### src/rtl/open_list_cmd_ctrl.sv
// Command front-end for the systolic open-list min-queue: turns valid/ready commands into
// single-cycle queue pulses, enforces a settle gap, returns results and tracks occupancy.
module open_list_cmd_ctrl #(
  parameter int DATA_WIDTH = 32,
  parameter int GAP_CYCLES = 1,
  parameter int CNT_WIDTH  = 16
) (
  input  logic                  CLK,
  input  logic                  RSTn,
  input  logic                  s_valid,
  output logic                  s_ready,
  input  logic [1:0]            s_op,
  input  logic [DATA_WIDTH-1:0] s_data,
  output logic                  m_valid,
  input  logic                  m_ready,
  output logic [DATA_WIDTH-1:0] m_data,
  output logic                  m_err,
  output logic                  q_wrt,
  output logic                  q_read,
  output logic [DATA_WIDTH-1:0] q_node_f,
  input  logic                  q_full,
  input  logic                  q_empty,
  input  logic [DATA_WIDTH-1:0] q_head,
  output logic [CNT_WIDTH-1:0]  o_count
);

  typedef enum logic [1:0] {IDLE, ISSUE, GAP} state_t;

  localparam logic [1:0] OP_PEEK = 2'b00;
  localparam logic [1:0] OP_PUSH = 2'b01;
  localparam logic [1:0] OP_POP  = 2'b10;
  localparam logic [1:0] OP_REPL = 2'b11;
  localparam int GW = (GAP_CYCLES > 1) ? $clog2(GAP_CYCLES + 1) : 1;
  localparam logic [CNT_WIDTH-1:0] CNT_MAX = '1;

  state_t                state, state_nxt;
  logic [GW-1:0]         gap_cnt;
  logic                  accept;
  logic                  wrt_d, rd_d, rsp_err, cnt_inc, cnt_dec;
  logic [DATA_WIDTH-1:0] rsp_data;

  assign s_ready = (state == IDLE) && (!m_valid || m_ready);
  assign accept  = s_valid && s_ready;

  // NOTE: sequential state uses non-blocking assignments so every register samples pre-edge values.
  always_ff @(posedge CLK or negedge RSTn) begin
    if (!RSTn) state <= IDLE;
    else       state <= state_nxt;
  end

  // NOTE: every always_comb output gets a default first so no path can infer a latch.
  always_comb begin
    state_nxt = state;
    case (state)
      IDLE:    if (accept) state_nxt = ISSUE;
      ISSUE:   state_nxt = (GAP_CYCLES == 0) ? IDLE : GAP;
      GAP:     if (gap_cnt == GW'(1)) state_nxt = IDLE;
      default: state_nxt = IDLE;
    endcase
  end

  always_ff @(posedge CLK or negedge RSTn) begin
    if (!RSTn)               gap_cnt <= '0;
    else if (state == ISSUE) gap_cnt <= GW'(GAP_CYCLES);
    else if (state == GAP)   gap_cnt <= gap_cnt - GW'(1);
  end

  // Decode against the queue flags seen in the accept cycle; results land in ISSUE.
  always_comb begin
    wrt_d    = 1'b0;
    rd_d     = 1'b0;
    rsp_data = s_data;
    rsp_err  = 1'b0;
    cnt_inc  = 1'b0;
    cnt_dec  = 1'b0;
    case (s_op)
      OP_PUSH: begin
        if (q_full) rsp_err = 1'b1;
        else begin
          wrt_d   = 1'b1;
          cnt_inc = 1'b1;
        end
      end
      OP_POP: begin
        if (q_empty) begin
          rsp_data = '1;
          rsp_err  = 1'b1;
        end else begin
          rd_d     = 1'b1;
          rsp_data = q_head;
          cnt_dec  = 1'b1;
        end
      end
      OP_REPL: begin
        wrt_d = 1'b1;
        rd_d  = 1'b1;
        if (q_empty) begin
          rsp_data = '1;
          cnt_inc  = 1'b1;
        end else begin
          rsp_data = q_head;
        end
      end
      OP_PEEK: begin
        rsp_data = q_head;
        rsp_err  = q_empty;
      end
      default: ;
    endcase
  end

  always_ff @(posedge CLK or negedge RSTn) begin
    if (!RSTn) begin
      m_valid  <= 1'b0;
      m_data   <= '0;
      m_err    <= 1'b0;
      q_wrt    <= 1'b0;
      q_read   <= 1'b0;
      q_node_f <= '0;
      o_count  <= '0;
    end else begin
      q_wrt  <= accept && wrt_d;
      q_read <= accept && rd_d;
      if (accept) begin
        m_valid <= 1'b1;
        m_data  <= rsp_data;
        m_err   <= rsp_err;
        if (wrt_d) q_node_f <= s_data;
        if (cnt_inc && o_count != CNT_MAX)   o_count <= o_count + CNT_WIDTH'(1);
        else if (cnt_dec && o_count != '0)   o_count <= o_count - CNT_WIDTH'(1);
      end else if (m_ready) begin
        m_valid <= 1'b0;
      end
    end
  end

endmodule

### config.mk
export PLATFORM = asap7
export DESIGN_NAME = open_list_cmd_ctrl
export DESIGN_NICKNAME = d
export VERILOG_FILES = /design/src/rtl/open_list_cmd_ctrl.sv
export SDC_FILE = /design/constraint.sdc
export NUM_CORES = 1
export LEC_CHECK = 0
export CORE_MARGIN = 2
export CORE_UTILIZATION = 45
export CORNER = BC
export CTS_CLUSTER_SIZE = 14
export DETAILED_ROUTE_END_ITERATION = 16
export DONT_BUFFER_PORTS = 1
export PLACE_DENSITY = 0.61
export SYNTH_ARGS = -nofsm -noshare
export SYNTH_HDL_FRONTEND = slang
export SYNTH_SLANG_ARGS = --single-unit
### constraint.sdc
# times in ps, capacitances in fF
create_clock -name CLK -period 365 [get_ports CLK]
set_clock_uncertainty 10 [all_clocks]
set_input_delay 54.75 -clock CLK [delete_from_list [all_inputs] [get_ports CLK]]
set_output_delay 54.75 -clock CLK [all_outputs]
set_load 5 [all_outputs]
==> results.md, run 1 <==
Power and ir drop:
- For this design the ratio of total power to cell area is 23,500 nW/um^2.
- In this run the static leakage power is 38.4 nW.
- The worst-case IR drop observed on VDD is 3.71 mV.

Clocking:
- The clock root buffer is BUFx4_ASAP7_75t_R.
- The H-tree generated during clock tree synthesis spans 3 levels.
- The clock tree from TritonCTS is built.
- The clock network latency to the later pin of the worst-skew pair is 49 ps.
- The longest clock path from root to sink contains 2 buffers.
- Buffers inserted to repair hold after CTS numbered 34.
- The CTS sink count is 87.
- The CTS clock-pin slew for the worst setup and hold paths is 20 ps.
- The total clock buffers created by CTS is 9.
- The number of setup buffers added after CTS is 0.

Worst setup path:
- The critical path launch point type is a flip-flop.
- In this run the worst path has a maximum fanout of 5.
- The data arrival time of the worst path is 366 ps.
- STA classifies the critical path endpoint as a flip-flop.
- Data on the critical path is required at its endpoint by 389 ps.
- The critical path is of the flip-flop to flip-flop type.

STA:
- The fmax is 2920 MHz.
- For the finished layout, the period the worst path requires is 343 ps.
- For the pin with the worst max-slew slack, the measured transition is 168 ps.
- The final number of hold-violating endpoints is 0.
- In this run the tightest slew margin relative to its limit is 0.474.
- The portion of the clock cycle consumed by the worst path in the final layout is 0.938.
- Setup violations remaining at the end of the flow were counted as 0.
- Setup repair after global routing left no endpoint under its margin.
- Summed over all failing endpoints, the final setup total negative slack is 0 ps.
- The number of pins with negative max-slew slack in the final report came to 0.

Detailed routing:
- The average detailed-routed wire length per instance is 2.41 um.
- Using the TritonRoute via totals, the vias-per-cell ratio works out to 6.96.
- The final layout contains routed wiring with a total length of 1.81 mm.
- The first detailed-routing pass ran for 4 iterations.
- The number of DRC markers in iteration 0 is 136.
- Detailed routing placed a total of 779 um of wire on M3.
- The detail route stage leaves a number of antenna-violating nets equal to 0.
- The highest metal layer carrying signal wires in the routed design is M5.
- The detailed router placed 5,217 vias in this run.
- The detailed router put a total of 634 um of wire on M2.
- The wire length on M4 is 251 um.
- After detailed routing, the number of remaining DRC violations is 0.

Worst hold path:
- The type of the most critical hold path is input port to asynchronous set/reset pin.

Run:
- The number of max-cap violations is 0.

Die:
- The floorplan step defined a die boundary enclosing 271 um^2.
- 157 I/O pins were placed.
- The floorplan step set the die height to 16.5 um.
- The die is 16.5 um wide.
- The number of cell rows is 45.
- The region available for standard cell placement spans 151 um^2.
- The starting utilization of the core area is 0.464.

Logic synthesis:
- Of all cell types, the one taking the most synthesized area is DFFASRHQNx1_ASAP7_75t_R.
- The post-synthesis sequential area ratio is 0.471.
- In this run, synthesis produced a sequential element count of 87.
- Sorting the synthesized cells by how often they occur yields INVx1_ASAP7_75t_R (127), DFFASRHQNx1_ASAP7_75t_R (87), NAND2x1_ASAP7_75t_R (71).
- INVx1_ASAP7_75t_R is the most common cell in the netlist.
- A synthesized cell averages 0.131 um^2.
- Of the post-synthesis cell area, the dominant cell type holds 0.471.
- The post-synthesis instance area is 70.0 um^2.
- For this run, asynchronously set or reset flops after synthesis account for 1.00.
- The prevailing post-synth register cell is DFFASRHQNx1_ASAP7_75t_R.
- After synthesis, the cell types taking the most area are DFFASRHQNx1_ASAP7_75t_R (47%), NAND2x1_ASAP7_75t_R (8.9%), INVx1_ASAP7_75t_R (7.9%), AO32x1_ASAP7_75t_R (5.7%), AO21x1_ASAP7_75t_R (5.0%).
- For this run, the number of Yosys warnings is 1.
- The number of different library cells in the post-synthesis netlist is 32.
- The cell count after synthesis is 533.

Layout:
- The share of cells above drive strength 1 is 0.182.
- The area growth from synthesis to layout is 15.0%.
- The fraction of the core area covered by cells at the end of the flow is 0.534.
- Registers take 33.0 um^2.
- The filler cell count is 820.
- The final net count is 728.
- Summing all multi-input logic gate instances after layout gives 28.6 um^2.
- The antenna diode count is 0.

GRT:
- In the global route stage, overall resource usage came out at 0.0795.
- The total overflow left after global routing is 0.
- The via count of the first global-routing pass is 4,891.
- The first global-routing pass estimated 2.70 mm of wire.
- The maximum number of pins on one net before global-route repair is 88.

Run status:
- The run finished with clean final reports.

Placement:
- The weighted congestion at the end of routability-driven global placement is 0.573.
- The number of buffers inserted by port buffering is 0.
- After legalization and detailed placement, the total HPWL measured 1.33 mm.
[cell families (layout without fill, tap and decap cells)]
| family | after synthesis | after routing | synth area share |
|---|---|---|---|
| xor+xnor | 19 | 19 | 0.0443 |
| buf+inv | 163 | 204 | 0.120 |
| other cells | 1 | 87 | 0.000625 |
| simple gates | 169 | 169 | 0.222 |
| fa+ha+maj | 1 | 1 | 0.00291 |
| flops | 87 | 87 | 0.471 |
| compound gates | 93 | 93 | 0.139 |
[metrics by stage]
stage	setup WS (ps)	cell area, um^2	power, W	hold slack [ps]	cells
detailed placement	30.2	75.9	0.00165	30.2	700
floorplan	-16.8	73.8	0.00154	27.8	619
CTS	24.5	80.5	0.00191	3.22	750
global placement	33.8	75.9	0.00164	30.1	700
global route	14.1	80.5	0.00196	0.867	750
finish	22.5	80.5	0.00189	3.49	750
[worst max-delay path, cell delays in order (launching register included)]
cell and delay [ps]:
DFFASRHQNx1_ASAP7_75t_R 45, OR5x1_ASAP7_75t_R 46, OR4x1_ASAP7_75t_R 34, AND3x2_ASAP7_75t_R 20, INVx3_ASAP7_75t_R 7, FAx1_ASAP7_75t_R 15, AND2x2_ASAP7_75t_R 25, AND3x1_ASAP7_75t_R 15
AO32x1_ASAP7_75t_R 25, AOI221x1_ASAP7_75t_R 19, AND5x1_ASAP7_75t_R 32, OA21x2_ASAP7_75t_R 18, XNOR2x1_ASAP7_75t_R 15
[cell usage in the layout, fill, tap and decap left out, types with 2 or more instances in the layout]
| master | count |
|---|---|
| AND2x2_ASAP7_75t_R | 10 |
| OAI21x1_ASAP7_75t_R | 2 |
| INVx1_ASAP7_75t_R | 127 |
| OA211x2_ASAP7_75t_R | 4 |
| AO32x1_ASAP7_75t_R | 34 |
| BUFx4_ASAP7_75t_R | 9 |
| INVx3_ASAP7_75t_R | 3 |
| OR2x2_ASAP7_75t_R | 2 |
| BUFx12_ASAP7_75t_R | 2 |
| AND5x1_ASAP7_75t_R | 6 |
| OR4x1_ASAP7_75t_R | 10 |
| NAND3x1_ASAP7_75t_R | 2 |
| OA21x2_ASAP7_75t_R | 10 |
| BUFx8_ASAP7_75t_R | 3 |
| OR5x1_ASAP7_75t_R | 5 |
| BUFx3_ASAP7_75t_R | 24 |
| XNOR2x1_ASAP7_75t_R | 4 |
| AND3x1_ASAP7_75t_R | 8 |
| DFFASRHQNx1_ASAP7_75t_R | 87 |
| OR3x1_ASAP7_75t_R | 8 |
| TIEHIx1_ASAP7_75t_R | 87 |
| XNOR2x2_ASAP7_75t_R | 14 |
| AO21x1_ASAP7_75t_R | 40 |
| NAND2x1_ASAP7_75t_R | 71 |
| AND4x1_ASAP7_75t_R | 10 |
| BUFx2_ASAP7_75t_R | 33 |
| NOR2x1_ASAP7_75t_R | 36 |
[final timing paths]
path | slack [ps] | from | to | cells after the start
worst min register to register | 38 | m_data[24] | m_data[24] | 2
worst max register to register | 22 | o_count[0] | o_count[14] | 12
worst max-delay path | 22 | o_count[0] | o_count[14] | 12
min in group CLK | 4 | s_valid | state[0] | 2
max in group asynchronous | 294 | RSTn | m_data[2] | 1
worst min-delay path | 3 | RSTn | m_data[24] | 1
[report_power, final]
part | switching (W) | internal (W)
Sequential | 0.000106 | 0.000608
Combinational | 0.000624 | 0.000306
Clock | 0.000124 | 0.000125
Total | 0.000854 | 0.00104
[cell type report]
type,instances,share of cell area
Clock buffer,13,0.0216
Clock inverter,3,0.00308
Timing Repair Buffer,59,0.0599
Tap cell,90,0.0326
Inverter,129,0.0706
Tie cell,87,0.0473
Sequential cell,87,0.410
Multi-Input combinational cell,282,0.355
[flip-flops by register name (all words and copies together), names as in the netlist]
signal,count
q_wrt,1
q_node_f,32
q_read,1
m_err,1
m_valid,1
state,2
m_data,32
o_count,16
gap_cnt,1
[per-layer routing]
layer / global-route usage / vias to the layer above
M1: - / 1848
M2: 0.174 / 2835
M3: 0.145 / 435
M4: 0.0357 / 99
M5: 0.0365 / 0
M6: 0 / 0
M7: 0 / -
Note: power is estimated with default switching activity, not from simulation.
==> inputs of run 2 (changes only) <==
--- a/config.mk
+++ b/config.mk
@@ -11,7 +11,8 @@
 export CTS_CLUSTER_SIZE = 14
 export DETAILED_ROUTE_END_ITERATION = 16
 export DONT_BUFFER_PORTS = 1
-export PLACE_DENSITY = 0.61
+export PLACE_DENSITY = 0.59
+export SLEW_MARGIN = 20
 export SYNTH_ARGS = -nofsm -noshare
 export SYNTH_HDL_FRONTEND = slang
 export SYNTH_SLANG_ARGS = --single-unit
==> constraint.sdc (replaced) <==
# times in ps, capacitances in fF
create_clock -name CLK -period 330 [get_ports CLK]
set_clock_uncertainty 10 [all_clocks]
set_input_delay 66 -clock CLK [delete_from_list [all_inputs] [get_ports CLK]]
set_output_delay 66 -clock CLK [all_outputs]
set_load 5 [all_outputs]
==> results.md, run 2 (synthesis results as in run 1) <==
Worst setup path:
- The data arrival time of the worst path is 347 ps.
- The kind of end point of the critical path is a flip-flop.
- By startpoint and endpoint, the worst setup path is classified as flip-flop to flip-flop.
- Traced cell by cell, the critical path runs through OR4x1 -> OR4x1 -> AND3x2 -> INVx3 -> FAx1 -> AND2x2 -> AND3x1 -> AO32x1 -> AOI221x1 -> AND5x1 -> OA21x2 -> XNOR2x1.
- Of all nets on the critical path, the largest fanout is 3.
- For this run, the slowest stage of the critical path takes 45 ps.
- The number of buffers and inverters on the critical path is 1.
- The cell that appears most often on the critical path is OR4x1_ASAP7_75t_R.
- Among cell families on the critical path, the largest total delay comes from simple AND/OR/NAND/NOR gates.
- At the worst endpoint, the required time is 355 ps.
- STA classifies the critical path startpoint as a flip-flop.
- The slowest cell on the critical path is DFFASRHQNx1_ASAP7_75t_R.

Clocking:
- No sink is reached through more buffers than the 2 on the longest clock path.
- The root buffer cell chosen for the clock tree is BUFx4_ASAP7_75t_R.
- Clock-pin slew was measured on the worst setup and hold paths at 19 ps.
- The H-tree generated during clock tree synthesis spans 3 levels.
- Buffers inserted during clock tree synthesis total 9.
- At the later pin of the worst-skew pair, clock insertion delay measures 48 ps.
- The clock tree from TritonCTS is built.
- Counting every sink on the clock net gives 87.

GRT:
- The via count of the first global-routing pass came to 4,645.
- The overall overflow remaining after global route is 0.
- The maximum number of pins on one net before global-route repair is 88.
- The global-route usage over all layers is 0.0773.
- The global-route wire length before repair is 2.58 mm.

STA:
- The actual transition at the worst max-transition pin is 173 ps.
- The portion of the clock cycle consumed by the worst path in the final layout is 0.977.
- The tightest hold path in the finished design has a slack of 6.44 ps.
- The number of endpoints failing setup at the final stage is 0.
- The remaining max-slew budget at the tightest pin is 0.459.
- The fmax is 3100 MHz.
- The final number of hold-violating endpoints is 0.
- The number of pins with negative max-slew slack in the final report is 0.
- The minimum clock period is 322 ps.
- Setup repair after global routing left no endpoint under its margin.

Layout:
- Leaving out fill and tap cells, the most frequent cell in the layout is INVx1_ASAP7_75t_R.
- From synthesis to final layout, the design area changed by 12.0%.
- The final cell area excluding filler cells is 78.4 um^2.
- The sequential standard cell area is 33.0 um^2.
- The final net count is 702.
- The filler cell count is 823.
- The multi-input gate area in the final layout is 28.6 um^2.
- In the layout the commonest cells are INVx1_ASAP7_75t_R (127), DFFASRHQNx1_ASAP7_75t_R (87), TIEHIx1_ASAP7_75t_R (87).
- In the final layout, the share of cells above drive strength 1 is 0.148.
- The repair_antennas step left the layout with diodes totalling 0.
- The largest registers in the layout are m_data: 32 flops, q_node_f: 32 flops, o_count: 16 flops.

Power and ir drop:
- The completed layout was analyzed and its total power is 0.00206 W.
- The switching power total is 0.000940 W.
- The share of total power dissipated in sequential elements is 0.384.
- The analysis attributes to cell leakage a power of 37.3 nW.
- Of the total power, the share spent switching nets is 0.457.
- The clock group share of total power is 0.118.
- The internal power is 0.00112 W.
- For this design the ratio of total power to cell area is 26,200 nW/um^2.
- The worst-case vdd ir drop is 4.29 mV.
- The share of total power dissipated in combinational logic is 0.498.

Detailed routing:
- The detailed router finished its first iteration with 121 violations.
- The post-detailed-routing wire length is 1.77 mm.
- The number of vias per cell after detailed routing is 6.95.
- For this run, design rule violations remaining after detail routing come to 0.
- Detailed routing placed a total of 269 um of wire on M4.
- The total iterations of the first detailed-routing run is 4.
- The routed layout has 5,034 vias.
- The detailed router put a total of 607 um of wire on M2.
- The count of nets left with antenna violations once routing finished came out at 0.
- The M3 wire length is 762 um.
- The highest layer touched by signal routing is M5.
- The average detailed-routed wire length per instance is 2.44 um.

Worst hold path:
- The type of the most critical hold path is input port to flip-flop.

Placement:
- Routability-driven placement finished with a final weighted congestion of 0.570.
- The placed instances occupy a cell area of 76.4 um^2.
- Port buffering added 0 buffers.
- Once detailed placement completed, the half-perimeter wirelength came to 1.32 mm.

Die:
- The die is 16.5 um wide.
- The starting utilization of the core area is 0.464.
- The number of cell rows is 45.
- The floorplan step defined a die boundary enclosing 271 um^2.
- Measured along the y axis, the die boundary spans 16.5 um.
- The count of boundary I/O pins is 157.
- The area of the core region is 151 um^2.

Run:
- The number of max-cap violations is 0.

Run status:
- The run finished with clean final reports.
==> run 2: layout make-up <==
cell class / instances / area share
clock buffer: 14 / 0.0190
clock inverter: 2 / 0.00223
inverter: 129 / 0.0725
multi-input combinational: 282 / 0.365
sequential: 87 / 0.420
tap: 90 / 0.0335
tie: 87 / 0.0485
timing repair buffer: 33 / 0.0392
==> run 2: path summary, 6_finish.rpt <==
check,to,slack [ps],cells past startpoint,startpoint
worst max register to register,o_count[14],8,12,o_count[8]
max in group asynchronous,o_count[0],244,1,RSTn
min in group asynchronous,m_data[23],9,1,RSTn
worst min-delay path,q_node_f[15],6,1,s_data[15]
worst min register to register,m_valid,31,1,m_valid
worst max-delay path,o_count[14],8,12,o_count[8]
==> run 2: power groups by stage <==
stage,clock [W],combinational [W],sequential [W]
2_1_floorplan,0,0.000916,0.000789
3_5_place_dp,0,0.00102,0.000802
5_1_grt,0.000259,0.00107,0.000801
6_report,0.000243,0.00103,0.000789
4_1_cts,0.000248,0.00103,0.000790
3_3_place_gp,0,0.00102,0.000797
==> run 2: worst register-to-register path, stage delays in order, from the launching register on <==
cell	delay, ps
DFFASRHQNx1_ASAP7_75t_R	45
OR4x1_ASAP7_75t_R	35
OR4x1_ASAP7_75t_R	31
AND3x2_ASAP7_75t_R	18
INVx3_ASAP7_75t_R	7
FAx1_ASAP7_75t_R	15
AND2x2_ASAP7_75t_R	24
AND3x1_ASAP7_75t_R	15
AO32x1_ASAP7_75t_R	25
AOI221x1_ASAP7_75t_R	19
AND5x1_ASAP7_75t_R	32
OA21x2_ASAP7_75t_R	19
XNOR2x1_ASAP7_75t_R	15
==> run 2: repair_timing <==
| action | CTS | global route |
|---|---|---|
| hold buffers | 2 | 0 |
| hold endpoints to repair | 88 | 0 |
| setup endpoints to repair | 0 | 1 |
| setup buffers | 0 | 1 |
==> run 2: per-stage QoR <==
stage	instances	worst slack [ps]	util	setup TNS, ps
after global routing	724	0.346	0.520	0
final	724	7.72	0.520	0
after global placement	705	13.3	0.507	0
after floorplan	619	-51.8	-	-113
after CTS	723	7.64	0.519	0
after detailed placement	705	9.47	0.507	0
==> run 2: layer usage <==
| layer | vias to the layer above | GRT usage |
|---|---|---|
| M2 | 2703 | 0.162 |
| M4 | 99 | 0.0412 |
| M5 | 0 | 0.0364 |
| M6 | 0 | 0 |
| M3 | 439 | 0.142 |
| M7 | - | 0 |
| M1 | 1793 | - |
==> inputs of run 3 (changes only) <==
--- a/config.mk
+++ b/config.mk
@@ -5,6 +5,7 @@
 export SDC_FILE = /design/constraint.sdc
 export NUM_CORES = 1
 export LEC_CHECK = 0
+export ABC_AREA = 1
 export CORE_MARGIN = 2
 export CORE_UTILIZATION = 45
 export CORNER = BC
@@ -12,6 +13,7 @@
 export DETAILED_ROUTE_END_ITERATION = 16
 export DONT_BUFFER_PORTS = 1
 export PLACE_DENSITY = 0.59
+export REMOVE_ABC_BUFFERS = 1
 export SLEW_MARGIN = 20
 export SYNTH_ARGS = -nofsm -noshare
 export SYNTH_HDL_FRONTEND = slang
==> results.md, run 3 <==
Run status:
- The run finished with clean final reports.

Logic synthesis:
- By area the synthesized netlist is led by DFFASRHQNx1_ASAP7_75t_R (41%), NOR2x1_ASAP7_75t_R (9.9%), AO21x1_ASAP7_75t_R (8.9%), INVx1_ASAP7_75t_R (7.6%), NAND2x1_ASAP7_75t_R (7.3%).
- The library cell with the highest instance count after synthesis is INVx1_ASAP7_75t_R.
- The cell taking the most area after synthesis is DFFASRHQNx1_ASAP7_75t_R.
- In this run the mean area of a mapped cell was 0.126 um^2.
- The portion of synthesized cell area occupied by the leading cell type is 0.411.
- The netlist uses 33 different library cells.
- The async set-or-reset flop fraction in the synthesized netlist is 1.00.
- The Yosys warning count is 1.
- The prevailing post-synth register cell is DFFASRHQNx1_ASAP7_75t_R.
- Counting flops and latches in the post-synthesis netlist gives 87.
- After technology mapping, the gate count stands at 639.
- The post-synthesis instance area is 80.2 um^2.
- For this run, the register share of the synthesized area comes to 0.411.
- After synthesis, the most frequently instantiated cells are INVx1_ASAP7_75t_R (140), NOR2x1_ASAP7_75t_R (91), DFFASRHQNx1_ASAP7_75t_R (87).

Placement:
- After detailed placement, the total cell area comes to 86.9 um^2.
- The half-perimeter wire length after detailed placement is 1.45 mm.
- The pre-CTS setup slack is 5.03 ps.
- Buffers placed on the I/O ports in this run total 0.
- The congestion estimate from routability-driven global placement came to 0.562.

Detailed routing:
- After the first detailed-routing iteration, the DRC count stood at 129.
- In the routed design, unresolved DRC markers number 0.
- Wires add up to 1.87 mm.
- The average detailed-routed wire length per instance is 2.23 um.
- The pre-antenna-repair detailed-routing pass consisted of 3 iterations.
- Dividing the detail-routed via count by the number of cells gives 6.59.
- The total via count in the routed design is 5,499.
- The remaining antenna violation count is 0.

Die:
- From bottom edge to top edge, the die measures 17.4 um.
- The number of cell rows is 48.
- During I/O placement, the number of pins put on the boundary was 157.
- The area enclosed by the die boundary is 301 um^2.
- The die is 17.4 um wide.
- The starting utilization of the core area is 0.466.
- The area of the core region is 172 um^2.

Clocking:
- The CTS clock-pin slew for the worst setup and hold paths is 23 ps.
- The total clock buffers created by CTS is 9.
- CTS placed an instance of BUFx4_ASAP7_75t_R at the clock tree root.
- The worst-case clock buffer depth is 2.
- The clock tree from TritonCTS is built.
- In this run the number of H-tree levels came out at 3.
- The clock drives 87 sinks.
- Clock latency on the worst-skew pair, taken at its later pin, is 49 ps.

STA:
- The portion of the clock cycle consumed by the worst path in the final layout is 0.943.
- The minimum setup slack in the final design is 18.8 ps.
- For the pin with the worst max-slew slack, the measured transition is 158 ps.
- The remaining max-slew budget at the tightest pin is 0.507.
- The minimum clock period is 311 ps.
- The final number of hold-violating endpoints came to 0.
- Setup repair after global routing left no endpoint under its margin.
- The number of endpoints failing setup at the final stage is 0.
- The number of pins with negative max-slew slack in the final report was 0.
- The fmax is 3210 MHz.

Worst hold path:
- The min-delay analysis places its worst path in the category input port to flip-flop.
- The start point of the worst min-delay path is s_data[3].

Layout:
- The library cells used most frequently in the layout, excluding fill and tap cells, are INVx1_ASAP7_75t_R (139), NOR2x1_ASAP7_75t_R (90), DFFASRHQNx1_ASAP7_75t_R (87), TIEHIx1_ASAP7_75t_R (87), AO21x1_ASAP7_75t_R (82).
- The growth of design area from synthesis to finish is 10.7%.
- The final net count is 807.
- The filler cells instantiated in the layout total 938.
- The sequential standard cell area is 33.0 um^2.
- The leading cell type in the layout, fill and taps excluded is INVx1_ASAP7_75t_R.
- The antenna diode count is 0.
- After routing the design area is 88.8 um^2.
- The largest registers in the layout are m_data: 32 flops, q_node_f: 32 flops, o_count: 16 flops.
- Summing all multi-input logic gate instances after layout gives 38.1 um^2.
- The share of cells above drive strength 1 is 0.176.

Worst setup path:
- The signal on the critical path passes through NOR2x2 -> NAND2x1 -> NOR2x2 -> AOI21x1 -> BUFx6f -> XOR2x2 -> NAND2x1 -> NOR2x1 -> NAND2x1 -> OAI21x1 -> XOR2x1 -> AOI21x1.
- The data arrival time of the worst path is 339 ps.
- The worst reg2reg path endpoint is o_count[15].
- The worst-path maximum fanout is 18.
- The biggest cell delay along the critical path is 57 ps.
- On the critical path, the stage with the largest delay is an instance of DFFASRHQNx1_ASAP7_75t_R.
- Tracing the worst setup path back leads to its startpoint at o_count[1].
- Counting buffers and inverters, the worst setup path is 12 cells deep.
- The type of the worst setup path is flip-flop to flip-flop.
- On the critical path the largest part of the delay comes from simple AND/OR/NAND/NOR gates.
- The buffers plus inverters on the worst setup path is 1.
- The kind of end point of the critical path is a flip-flop.
- STA classifies the critical path startpoint as a flip-flop.
- In this run the worst setup path terminates at o_count[15].
- The beginning of the worst register-to-register path is o_count[1].
- The data required time at the worst endpoint is 357 ps.
- In this run the register-to-register setup slack is 19 ps.
- The number of cells on the worst reg-to-reg path is 12.
- The library cell appearing most often on the critical path is NAND2x1_ASAP7_75t_R.

Run:
- The number of max-cap violations is 0.

Power and ir drop:
- The worst-case vdd ir drop is 4.36 mV.
- The power per standard cell area is 28,000 nW/um^2.
- The design draws 0.00248 W.
- The leakage power total is 41.3 nW.

GRT:
- Across every metal layer, demand over resource in global routing totals 0.0737.
- The overall overflow remaining after global route is 0.
- The global-route wire length before repair is 2.81 mm.
- The via count of the first global-routing pass is 5,075.
- The maximum number of pins on one net before global-route repair is 88.
## run 3: cell types whose count changed in the layout (fill, tap and decap cells not counted), moves of 11 or more
cell and delta:
OAI21x1_ASAP7_75t_R +19, AOI21x1_ASAP7_75t_R +11, OA211x2_ASAP7_75t_R +30, INVx1_ASAP7_75t_R +12, AO21x1_ASAP7_75t_R +42, AO32x1_ASAP7_75t_R -33
XOR2x2_ASAP7_75t_R +17, XNOR2x2_ASAP7_75t_R -13, NOR2x1_ASAP7_75t_R +54
## run 3: area by class of cell
type | count | area share
clock inverters | 5 | 0.00525
multi-input cells | 375 | 0.429
tie cells | 87 | 0.0428
flip-flops and latches | 87 | 0.371
repair buffers | 30 | 0.0343
inverters | 144 | 0.0721
well taps | 96 | 0.0315
clock buffers | 11 | 0.0138
## run 3: worst min path at each step
| stage | slack (ps) | end | cells after the start |
|---|---|---|---|
| 2_1_floorplan | 29 | m_valid | 1 |
| 3_3_place_gp | 30 | m_valid | 1 |
| 3_5_place_dp | 30 | m_valid | 1 |
| 4_1_cts | 3 | q_node_f[5] | 1 |
| 5_1_grt | 1 | q_node_f[3] | 1 |
| 6_report | 4 | q_node_f[3] | 1 |
## run 3: where the power goes
group	total, W	internal (W)	switching [W]
logic	0.00145	0.000507	0.000942
clock network	0.000249	0.000101	0.000149
registers	0.000786	0.000669	0.000117
## run 3: per-stage QoR
step | hold slack (ps) | TNS, ps | cells | util
2_1_floorplan | 28.7 | -675 | 693 | -
3_3_place_gp | 29.8 | 0 | 817 | 0.505
3_5_place_dp | 30.4 | 0 | 817 | 0.505
4_1_cts | 3.42 | 0 | 835 | 0.516
5_1_grt | 1.43 | 0 | 835 | 0.516
6_report | 4.22 | 0 | 835 | 0.516
## run 3: per-layer routing
layer | GRT usage | routed length (um)
M7 | 0 | 0
M6 | 0 | 0
M5 | 0.0403 | 172
M4 | 0.0273 | 183
M3 | 0.142 | 852
M2 | 0.153 | 658
## run 3: cells by family (layout without fill, tap and decap cells)
| logic type | count (synthesis) | after routing | synth area share |
|---|---|---|---|
| flip-flops | 87 | 87 | 0.411 |
| XOR/XNOR | 24 | 24 | 0.0489 |
| AND/OR/NAND/NOR | 192 | 192 | 0.220 |
| adder cells (fa/ha/maj) | 1 | 1 | 0.00254 |
| buffers and inverters | 176 | 190 | 0.114 |
| other | 1 | 87 | 0.000545 |
| AO/OA/AOI/OAI | 158 | 158 | 0.203 |
## run 3: what timing repair did
action / in CTS / in global routing
setup buffers: 0 / 0
hold buffers: 2 / 0
endpoints found under the hold margin: 88 / 0
